[src/rtl/ham_secded_stream.sv]
// Streaming extended-Hamming SECDED decoder for 2^R-bit codewords.
// Two-stage valid/ready pipeline with per-word error flags and saturating error counters.
module ham_secded_stream #(
  parameter  int R     = 4,
  parameter  int CNT_W = 16,
  localparam int W     = 1 << R,
  localparam int K     = W - 1 - R
) (
  input  logic             clock,
  input  logic             reset,
  input  logic             in_valid,
  output logic             in_ready,
  input  logic [W-1:0]     in_code,
  input  logic             correct_en,
  output logic             out_valid,
  input  logic             out_ready,
  output logic [W-1:0]     out_code,
  output logic [K-1:0]     out_data,
  output logic             out_single,
  output logic             out_double,
  output logic [R-1:0]     out_pos,
  input  logic             clear_counts,
  output logic [CNT_W-1:0] corr_count,
  output logic [CNT_W-1:0] uncorr_count
);

  // Codeword position carrying data bit k: the k-th non-power-of-2 position above 2.
  function automatic int data_pos(input int k);
    int n;
    n        = 0;
    data_pos = 0;
    for (int p = 3; p < W; p++) begin
      if ((p & (p - 1)) != 0) begin
        if (n == k) data_pos = p;
        n++;
      end
    end
  endfunction

  logic             r_s1_valid;
  logic [W-1:0]     r_s1_code;
  logic             r_s1_cen;
  logic [R-1:0]     r_s1_syn;
  logic             r_s1_par;

  logic             r_s2_valid;
  logic [W-1:0]     r_out_code;
  logic [K-1:0]     r_out_data;
  logic             r_out_single;
  logic             r_out_double;
  logic [R-1:0]     r_out_pos;

  logic [CNT_W-1:0] r_corr_count;
  logic [CNT_W-1:0] r_uncorr_count;

  logic             w_s2_adv;
  logic             w_s1_adv;
  logic             w_out_hs;
  logic [R-1:0]     w_syn;
  logic             w_single;
  logic             w_double;
  logic [W-1:0]     w_fixed;
  logic [K-1:0]     w_data;

  assign w_s2_adv = !r_s2_valid || out_ready;
  assign w_s1_adv = !r_s1_valid || w_s2_adv;
  assign in_ready = w_s1_adv;
  assign w_out_hs = r_s2_valid && out_ready;

  // NOTE: every signal written in always_comb gets a default first, so no latch can be inferred.
  always_comb begin
    w_syn = '0;
    for (int i = 1; i < W; i++) begin
      if (in_code[i]) w_syn = w_syn ^ R'(i);
    end
  end

  assign w_single = r_s1_par;
  assign w_double = !r_s1_par && (r_s1_syn != '0);
  // A single error at syndrome 0 lands on the overall parity bit 0.
  assign w_fixed  = r_s1_code ^ (W'(r_s1_par && r_s1_cen) << r_s1_syn);

  for (genvar k = 0; k < K; k++) begin : g_data
    assign w_data[k] = w_fixed[data_pos(k)];
  end

  // NOTE: sequential state uses non-blocking assignments so all registers update from pre-edge values.
  always_ff @(posedge clock or posedge reset) begin
    if (reset) begin
      r_s1_valid <= 1'b0;
      r_s1_code  <= '0;
      r_s1_cen   <= 1'b0;
      r_s1_syn   <= '0;
      r_s1_par   <= 1'b0;
    end else if (w_s1_adv) begin
      r_s1_valid <= in_valid;
      if (in_valid) begin
        r_s1_code <= in_code;
        r_s1_cen  <= correct_en;
        r_s1_syn  <= w_syn;
        r_s1_par  <= ^in_code;
      end
    end
  end

  always_ff @(posedge clock or posedge reset) begin
    if (reset) begin
      r_s2_valid   <= 1'b0;
      r_out_code   <= '0;
      r_out_data   <= '0;
      r_out_single <= 1'b0;
      r_out_double <= 1'b0;
      r_out_pos    <= '0;
    end else if (w_s2_adv) begin
      r_s2_valid <= r_s1_valid;
      if (r_s1_valid) begin
        r_out_code   <= w_fixed;
        r_out_data   <= w_data;
        r_out_single <= w_single;
        r_out_double <= w_double;
        r_out_pos    <= r_s1_syn;
      end
    end
  end

  always_ff @(posedge clock or posedge reset) begin
    if (reset) begin
      r_corr_count   <= '0;
      r_uncorr_count <= '0;
    end else if (clear_counts) begin
      r_corr_count   <= '0;
      r_uncorr_count <= '0;
    end else if (w_out_hs) begin
      if (r_out_single && (r_corr_count != '1))   r_corr_count   <= r_corr_count + CNT_W'(1);
      if (r_out_double && (r_uncorr_count != '1)) r_uncorr_count <= r_uncorr_count + CNT_W'(1);
    end
  end

  assign out_valid    = r_s2_valid;
  assign out_code     = r_out_code;
  assign out_data     = r_out_data;
  assign out_single   = r_out_single;
  assign out_double   = r_out_double;
  assign out_pos      = r_out_pos;
  assign corr_count   = r_corr_count;
  assign uncorr_count = r_uncorr_count;

endmodule

[config.mk]
export PLATFORM = asap7
export DESIGN_NAME = ham_secded_stream
export DESIGN_NICKNAME = d
export VERILOG_FILES = /design/src/rtl/ham_secded_stream.sv
export SDC_FILE = /design/constraint.sdc
export NUM_CORES = 1
export LEC_CHECK = 0
export ABC_CLOCK_PERIOD_IN_PS = 515
export BUFFER_PORTS_ARGS = -buffer_cell BUFx3_ASAP7_75t_R
export CAP_MARGIN = 25
export CORE_MARGIN = 2
export CORE_UTILIZATION = 60
export CORNER = TC
export CTS_CLUSTER_DIAMETER = 40
export CTS_CLUSTER_SIZE = 20
export DETAILED_ROUTE_END_ITERATION = 10
export GPL_TIMING_DRIVEN = 0
export PLACE_DENSITY = 0.83
export SKIP_CTS_REPAIR_TIMING = 1
export SYNTH_ARGS = -nofsm -noshare
export SYNTH_HDL_FRONTEND = slang
export SYNTH_SLANG_ARGS = --single-unit
[constraint.sdc]
# times in ps, capacitances in fF
create_clock -name clock -period 515 [get_ports clock]
set_input_delay 103 -clock clock [delete_from_list [all_inputs] [get_ports clock]]
set_output_delay 103 -clock clock [all_outputs]
set_load 2 [all_outputs]
==> results.yml, run 1 <==
synth:
  count_of_synthesis_stage_warnings_from_yosys: 1
  async_flop_share: 1.00
  synth_flop_cell: "DFFASRHQNx1"
  synth.yosys.seq_area_share: 0.452
  synth_area_sq_um: 65.4
  ys_seq_elements: 78
  ys_top_cells_by_area: "DFFASRHQNx1, XNOR2x2, OA21x2, INVx1, OR3x1"
  synth_area_leader_cell: "DFFASRHQNx1"
  synthMostInstantiatedCell: "DFFASRHQNx1"
  synth_cells: 452
  synth.top_cell.area_share: 0.452
  synth.lib_cells_used.distinct: 30
  avgSynthCellArea_sq_um: 0.145
  ys_top_cells_by_count: "DFFASRHQNx1, INVx1, XNOR2x2, OA21x2, OR3x1"
min_path:
  holdCritPathClass: "primary input to async pin"
layout:
  fillCellCount: 529
  antenna_cells: 0
  areaGrowthSynthToFinish_pct: 23.8
  final-instance-count-excl-fill: 710
  drive_above_1_share: 0.409
  finalNetCount: 652
setup_path:
  regToRegSetupSlack_ps: 197
  r2r_end: "uncorr_count[9]$_DFFE_PP0P_"
  cp_startpoint_kind: "flop"
  crit_path_cell_trace: "BUFx2, OR3x1, BUFx2, BUFx3"
  cpLargestDelayFamily: "buffers and inverters"
  worst_ep_required_time_ps: 412
  crit_top_cell: "BUFx2"
  slowest_delay_ps: 61
  critical_path_peak_fanout: 9
  crit_buf_inv: 3
  slowest_cell_on_the_critical_path: "DFFASRHQNx1"
  crit-reg2reg-launch: "uncorr_count[1]$_DFFE_PP0P_"
  end_kind: "output pin"
  ff2ff_path_depth: 6
  worst-setup-path-type: "flop to output pin"
  critical_path_data_arrival_time_ps: 251
timing:
  finalHoldViolCount: 0
  setup-violations-final: 0
  finalWorstPathRequiredPeriod_ps: 354
  worst_slew_margin_rel: 0.736
  timing.final.ws_setup_ps: 161
  slew_violations: 0
  fmax_mhz: 2820
  finClkSkew_ps: 6.72
  setup_repair_after_global_routing_missed_its_margin: "no"
  worst_slew_pin_slew_ps: 84.6
  final.period_utilization: 0.688
  total_negative_slack_for_setup_checks_ps: 0
detailed_routing:
  drtIter0Drc: 98
  drc: 0
  postRouteWirelength_um: 1280
  vias_per_cell: 6.42
  wl_per_cell_um: 1.81
  routed-via-count: 4560
  antenna_violating_nets_post_route: 0
  dr.pass1.iters: 3
global_route:
  first_pass_grt_wire_length_um: 2060
  grt_start_max_net_pins: 25
  grtUsagem4: 0.0232
  grt_pass1_vias: 4282
  grt_remaining_overflow: 0
  globalRoutem2Util: 0.148
  busiest_layer: "M3"
  grt_util_m3: 0.167
  grt.total_usage: 0.0745
placement:
  place.detailed.instances: 695
  gp_routability_congestion: 0.536
  portBuffers: 87
  place.detailed.hpwl_um: 1060
  pre_cts_ws_ps: 186
cts:
  cts_made_buffers: 9
  clk_pin_slew_ps: 36
  clkLatencyLatePin_ps: 66
  tritoncts: "built"
  ctsRootBufferMaster: "BUFx2"
  ctsHtreeMaxLevel: 3
  clkSinkCount: 78
  clockBufferDepth: 2
floorplan:
  io_pins: 89
  design.core.area_sq_um: 106
  fp.dieArea_sq_um: 208
  initial_core_util: 0.615
  die-height_um: 14.4
  number_of_cell_rows: 38
  die_w_um: 14.4
pwr:
  switchingPower_uw: 174
  powerDensity_mw_per_mm2: 6240
  sequentialPowerShare: 0.375
  power.combinational.fraction: 0.419
  sw_ratio: 0.344
  ir_worst_vdd_mv: 2.67
  p_leak_nw: 60.2
  power.share.clock: 0.206
  intPower_uw: 331
run:
  max_cap_violations: 0
outcome:
  outcome: "complete, no violations"
[cells by family after synthesis]
kind of cell	after synthesis	share of synthesized area
simple gates	142	0.204
xor+xnor	49	0.121
flops	78	0.452
compound gates	89	0.145
other cells	1	0.000669
buf+inv	93	0.0776
[registers in the layout, indices dropped and copies added (netlist names)]
| signal | cells |
|---|---|
| r_s1_code | 16 |
| r_s1_syn | 4 |
| out_single | 1 |
| r_s1_par | 1 |
| out_code | 16 |
| uncorr_count | 16 |
| r_s1_valid | 1 |
| out_pos | 4 |
| out_double | 1 |
| r_s1_cen | 1 |
| corr_count | 16 |
| out_valid | 1 |
[cell type report]
cell class	instances	area, sq um	area share
Multi-Input combinational cell	280	30.7	0.379
Sequential cell	78	29.6	0.365
Timing Repair Buffer	90	8.46	0.104
Tie cell	78	3.41	0.0421
Inverter	64	2.81	0.0348
Buffer	29	2.27	0.0281
Tap cell	76	2.22	0.0274
Clock buffer	15	1.50	0.0186
[worst register-to-register path: stages (launching register included)]
cell,delay [ps]
DFFASRHQNx1,81
OR5x1,65
OR4x1,55
OR3x1,37
BUFx6f,23
OAI21x1,13
OA211x2,30
[layer usage]
layer | wire length, um | share of wire
M7 | 0 | 0
M5 | 49 | 0.038
M3 | 689 | 0.54
M2 | 437 | 0.34
M4 | 106 | 0.083
M6 | 0 | 0
[metrics by stage]
stage                      util  power, mW  area [sq um]  hold WS (ps)
final                     0.761      0.505          80.9          44.6
after global routing      0.761      0.523          80.9          38.2
after CTS                 0.761      0.507          80.9          43.8
after detailed placement  0.747      0.407          79.4          60.0
after global placement    0.739      0.402          78.6          59.7
after floorplan               -      0.346          68.8          57.3
[layout by cell type (no fill, tap or decap), types with 12 or more instances in the layout]
cell type     n
NAND2x1      23
BUFx2        37
XNOR2x2      39
DFFASRHQNx1  78
AO21x1       26
TIEHIx1      78
BUFx3        88
OR4x1        12
AND3x1       17
OA21x2       29
AND2x2       24
OAI21x1      17
OR3x1        28
INVx1        63
[power by group through the flow]
stage / clock, mW / combinational [mW] / sequential [mW]
floorplan: 0 / 0.154 / 0.192
global placement: 0 / 0.208 / 0.194
detailed placement: 0 / 0.213 / 0.195
CTS: 0.105 / 0.213 / 0.190
global route: 0.110 / 0.221 / 0.191
finish: 0.104 / 0.212 / 0.190
[worst max-delay path by stage]
stage | startpoint | end | slack [ps] | cells after the start
floorplan | reset | corr_count[0]$_DFFE_PP0P_ | 209 | 1
finish | r_s1_valid$_DFFE_PP0P_ | in_ready | 161 | 4
global route | r_s1_valid$_DFFE_PP0P_ | in_ready | 147 | 4
CTS | r_s1_valid$_DFFE_PP0P_ | in_ready | 159 | 4
detailed placement | out_ready | r_s1_syn[0]$_DFFE_PP0P_ | 186 | 7
global placement | reset | out_code[1]$_DFFE_PP0P_ | 142 | 2
Power figures use the tool's default switching activity.
==> inputs of run 2 (changes only) <==
ABC_CLOCK_PERIOD_IN_PS = 305   (was 515)
CORE_UTILIZATION = 52   (was 60)
PLACE_DENSITY = 0.76   (was 0.83)
clock period = 305 ps   (was 515 ps; I/O delays follow)
==> results.yml, run 2 (synthesized netlist as in run 1, its figures left out) <==
cts:
  ctsRootBufferMaster: "BUFx4"
  clk_pin_slew_ps: 26
  clkLatencyLatePin_ps: 64
  clockBufferDepth: 2
  ctsHtreeMaxLevel: 3
  clkSinkCount: 78
  cts_made_buffers: 9
  tritoncts: "built"
floorplan:
  fp.dieArea_sq_um: 231
  initial_core_util: 0.544
  design.core.area_sq_um: 120
  die_w_um: 15.2
  io_pins: 89
  die-height_um: 15.2
  number_of_cell_rows: 40
layout:
  final-instance-count-excl-fill: 717
  fillCellCount: 650
  finalNetCount: 655
  drive_above_1_share: 0.413
  most-common-layout-cells: "BUFx3, DFFASRHQNx1, TIEHIx1"
  ff_latch_area_sq_um: 29.6
  util_after_layout: 0.678
  areaGrowthSynthToFinish_pct: 24.6
  most_common_library_cell_in_the_layout_ignoring_fill_and_taps: "BUFx3"
  antenna_cells: 0
  design_area_sq_um: 81.5
  multi_input_comb_area_sq_um: 30.7
timing:
  fmax_mhz: 3310
  timing.final.ws_setup_ps: 2.97
  finalHoldViolCount: 0
  finalWorstPathRequiredPeriod_ps: 302
  final.period_utilization: 0.990
  total_negative_slack_for_setup_checks_ps: 0
  worst_slew_margin_rel: 0.670
  worst_slew_pin_slew_ps: 106
  setup-violations-final: 0
  slew_violations: 0
  finClkSkew_ps: 5.27
  setup_repair_after_global_routing_missed_its_margin: "yes"
global_route:
  grt.total_usage: 0.0697
  grt_start_max_net_pins: 31
  grt_pass1_vias: 4285
  first_pass_grt_wire_length_um: 2120
  grt_remaining_overflow: 0
placement:
  placed_area_sq_um: 79.4
  gp_routability_congestion: 0.552
  pre_cts_ws_ps: -5.52
  place.detailed.instances: 698
  place.detailed.hpwl_um: 1070
  portBuffers: 87
setup_path:
  worst-setup-path-type: "flop to flop"
  critical_path_data_arrival_time_ps: 348
  r2r_end: "uncorr_count[9]$_DFFE_PP0P_"
  ff2ff_path_depth: 6
  end_kind: "flop"
  cp_startpoint_kind: "flop"
  worst_ep_required_time_ps: 350
  regToRegSetupSlack_ps: 3
  crit-reg2reg-launch: "uncorr_count[1]$_DFFE_PP0P_"
  critical_path_peak_fanout: 7
detailed_routing:
  postRouteWirelength_um: 1330
  dr.pass1.iters: 2
  routed-via-count: 4620
  drc: 0
  vias_per_cell: 6.44
  antenna_violating_nets_post_route: 0
  wl_per_cell_um: 1.85
  drtIter0Drc: 144
min_path:
  hp-start: "out_ready"
  holdCritPathClass: "primary input to flop"
  min_to: "out_valid$_DFFE_PP0P_"
  worstHoldPathCells: 2
pwr:
  ir_worst_vdd_mv: 5.78
  powerDensity_mw_per_mm2: 10700
  p_leak_nw: 61.4
outcome:
  outcome: "complete, no violations"
run:
  max_cap_violations: 0
-- run 2: worst max path at each step --
stage	from	to	slack (ps)
finish	uncorr_count[1]$_DFFE_PP0P_	uncorr_count[9]$_DFFE_PP0P_	3
global route	uncorr_count[2]$_DFFE_PP0P_	uncorr_count[9]$_DFFE_PP0P_	-3
CTS	uncorr_count[1]$_DFFE_PP0P_	uncorr_count[9]$_DFFE_PP0P_	-12
detailed placement	uncorr_count[1]$_DFFE_PP0P_	uncorr_count[9]$_DFFE_PP0P_	-6
global placement	reset	r_s1_code[0]$_DFFE_PP0P_	-32
floorplan	uncorr_count[1]$_DFFE_PP0P_	uncorr_count[9]$_DFFE_PP0P_	10
-- run 2: area by class of cell --
class / instances / area share
Inverter: 64 / 0.0345
Clock buffer: 11 / 0.0163
Clock inverter: 4 / 0.00429
Tie cell: 78 / 0.0419
Timing Repair Buffer: 94 / 0.107
Sequential cell: 78 / 0.363
Buffer: 28 / 0.0281
Tap cell: 80 / 0.0286
Multi-Input combinational cell: 280 / 0.377
-- run 2: critical path, cell delays in order, from the launching register on --
cell and delay [ps]:
DFFASRHQNx1 77, OR5x1 57, OR4x1 49, OR3x1 36, BUFx6f 23, OAI21x1 12
OA211x2 29
-- run 2: power breakdown --
group	internal, mW	total, mW	switching, mW
registers	0.290	0.321	0.0317
clock network	0.0870	0.195	0.108
logic	0.192	0.360	0.168
-- run 2: layer usage --
layer	routed length, um	up-vias	global-route usage	share of wire
M4	132	54	0.0260	0.099
M6	0	0	0	0
M2	485	2524	0.147	0.37
M7	0	-	0	0
M5	39	0	0.0168	0.029
M3	669	290	0.149	0.50
M1	-	1752	-	-
-- run 2: metrics by stage --
stage	hold WS, ps	power, mW
after floorplan	57.3	0.584
after global placement	60.0	0.682
after detailed placement	62.9	0.688
after CTS	7.58	0.878
after global routing	5.23	0.907
final	9.58	0.875
==> inputs of run 3 (changes only) <==
ABC_AREA = 1   (was default)
PLACE_DENSITY = 0.75   (was 0.76)
==> results.yml, run 3 <==
detailed_routing:
  drtIter0Drc: 124
  drc: 0
  dr.pass1.iters: 2
  wl_per_cell_um: 1.83
  postRouteWirelength_um: 1410
  routed-via-count: 4797
  antenna_violating_nets_post_route: 0
  vias_per_cell: 6.22
floorplan:
  number_of_cell_rows: 42
  initial_core_util: 0.540
  die_w_um: 15.7
  io_pins: 89
  fp.dieArea_sq_um: 246
  die-height_um: 15.7
  design.core.area_sq_um: 132
global_route:
  grt_start_max_net_pins: 23
  grt.total_usage: 0.0722
  grt_remaining_overflow: 0
  first_pass_grt_wire_length_um: 2310
  grt_pass1_vias: 4595
timing:
  finalHoldViolCount: 0
  worst_slew_margin_rel: 0.716
  total_negative_slack_for_setup_checks_ps: 0
  worst_slew_pin_slew_ps: 90.8
  final.period_utilization: 0.939
  finalWorstPathRequiredPeriod_ps: 286
  finClkSkew_ps: 3.67
  slew_violations: 0
  fmax_mhz: 3490
  setup-violations-final: 0
  setup_repair_after_global_routing_missed_its_margin: "no"
synth:
  async_flop_share: 1.00
  ys_top_cells_by_count: "DFFASRHQNx1, INVx1, NOR2x1, NAND2x1, XOR2x2"
  avgSynthCellArea_sq_um: 0.140
  ys_seq_elements: 78
  ys_top_cells_by_area: "DFFASRHQNx1, XOR2x2, NOR2x1, OAI21x1, NAND2x1"
  synth_area_leader_cell: "DFFASRHQNx1"
  synth_area_sq_um: 71.1
  synth.top_cell.area_share: 0.416
  synth_flop_cell: "DFFASRHQNx1"
  count_of_synthesis_stage_warnings_from_yosys: 1
  synth.yosys.seq_area_share: 0.416
  synthMostInstantiatedCell: "DFFASRHQNx1"
  synth_cells: 506
  synth.lib_cells_used.distinct: 33
setup_path:
  regToRegSetupSlack_ps: 19
  slowest_delay_ps: 76
  crit_path_cell_trace: "NOR2x2, NAND2x2, NOR2x2, AOI21x1, BUFx6f, AO21x1, AND2x2"
  critical_path_peak_fanout: 10
  worst_ep_required_time_ps: 351
  crit_top_cell: "NOR2x2"
  worst-setup-path-type: "flop to flop"
  critical_path_data_arrival_time_ps: 333
  slowest_cell_on_the_critical_path: "DFFASRHQNx1"
  end_kind: "flop"
  cp_startpoint_kind: "flop"
placement:
  place.detailed.hpwl_um: 1140
  gp_routability_congestion: 0.541
  portBuffers: 87
  placed_area_sq_um: 85.4
pwr:
  fin_total_pwr_uw: 841
  intPower_uw: 534
  sequentialPowerShare: 0.368
  power.share.clock: 0.240
  switchingPower_uw: 307
  sw_ratio: 0.365
  powerDensity_mw_per_mm2: 9660
  p_leak_nw: 63.9
  power.combinational.fraction: 0.393
  ir_worst_vdd_mv: 3.91
layout:
  util_after_layout: 0.661
  finalNetCount: 706
  design_area_sq_um: 87.1
  areaGrowthSynthToFinish_pct: 22.5
  most_common_library_cell_in_the_layout_ignoring_fill_and_taps: "BUFx3"
  most-common-layout-cells: "BUFx3, DFFASRHQNx1, TIEHIx1"
  antenna_cells: 0
  drive_above_1_share: 0.329
run:
  max_cap_violations: 0
cts:
  clkLatencyLatePin_ps: 64
  clockBufferDepth: 2
  clk_pin_slew_ps: 23
  tritoncts: "built"
  cts_made_buffers: 9
  ctsHtreeMaxLevel: 3
  ctsRootBufferMaster: "BUFx4"
  clkSinkCount: 78
min_path:
  holdCritPathClass: "primary input to async pin"
outcome:
  outcome: "complete, no violations"
## run 3: cell count changes after synthesis, sizes merged, moves of 13 or more
cell / previous run / this run
NOR2: 9 / 70
OA21: 29 / 6
NAND2: 23 / 51
XNOR2: 41 / 4
INV: 64 / 77
XOR2: 8 / 40
AO21: 26 / 39
OAI21: 17 / 36
NAND3: 0 / 13
OR3: 28 / 6
## run 3: area by class of cell
type / count / area (sq um)
fillers: 719 / 44.6
multi-input cells: 325 / 35.5
flip-flops and latches: 78 / 29.6
repair buffers: 90 / 8.46
inverters: 77 / 3.57
tie cells: 78 / 3.41
well taps: 84 / 2.45
plain buffers: 25 / 2.36
clock buffers: 14 / 1.72
## run 3: final timing paths
check	start	depth (start not counted)	endpoint
worst max-delay path	uncorr_count[0]$_DFFE_PP0P_	7	uncorr_count[2]$_DFFE_PP0P_
worst min-delay path	reset	2	uncorr_count[11]$_DFFE_PP0P_
worst max register to register	uncorr_count[0]$_DFFE_PP0P_	7	uncorr_count[2]$_DFFE_PP0P_
worst min register to register	corr_count[5]$_DFFE_PP0P_	1	corr_count[5]$_DFFE_PP0P_
max in group asynchronous	reset	4	r_s1_cen$_DFFE_PP0P_
min in group clock	correct_en	2	r_s1_cen$_DFFE_PP0P_
## run 3: kinds of logic after synthesis
kind of cell | Yosys count | synth area share
compound gates | 100 | 0.150
buf+inv | 102 | 0.0833
flops | 78 | 0.416
simple gates | 181 | 0.251
xor+xnor | 44 | 0.0993
other cells | 1 | 0.000615
## run 3: stage by stage
stage	hold WS, ps	instances	worst slack [ps]
floorplan	59.3	583	40.9
global placement	63.1	754	-36.4
global route	9.43	771	7.62
finish	11.8	771	18.7
CTS	10.1	771	18.3
detailed placement	65.2	757	21.6
## run 3: power by group through the flow
stage	sequential (mW)	combinational, mW	clock, mW
after floorplan	0.311	0.241	0
after global placement	0.315	0.326	0
after detailed placement	0.316	0.332	0
after CTS	0.309	0.333	0.205
after global routing	0.313	0.347	0.215
final	0.309	0.330	0.202
## run 3: worst max-delay path, delay by kind of cell, from the launching register on
family                 cells  cell delay (ps)
and+or+nand+nor            4              103
DFF                        1               76
AOI/OAI and AO/OA          2               54
buffers and inverters      1               32
## run 3: per-layer routing
layer / vias up / routed length, um / part of all wire / track usage
M7: - / 0 / 0 / 0
M2: 2629 / 515 / 0.36 / 0.152
M4: 69 / 104 / 0.074 / 0.0211
M1: 1847 / - / - / -
M5: 0 / 51 / 0.036 / 0.0238
M6: 0 / 0 / 0 / 0
M3: 252 / 741 / 0.52 / 0.153
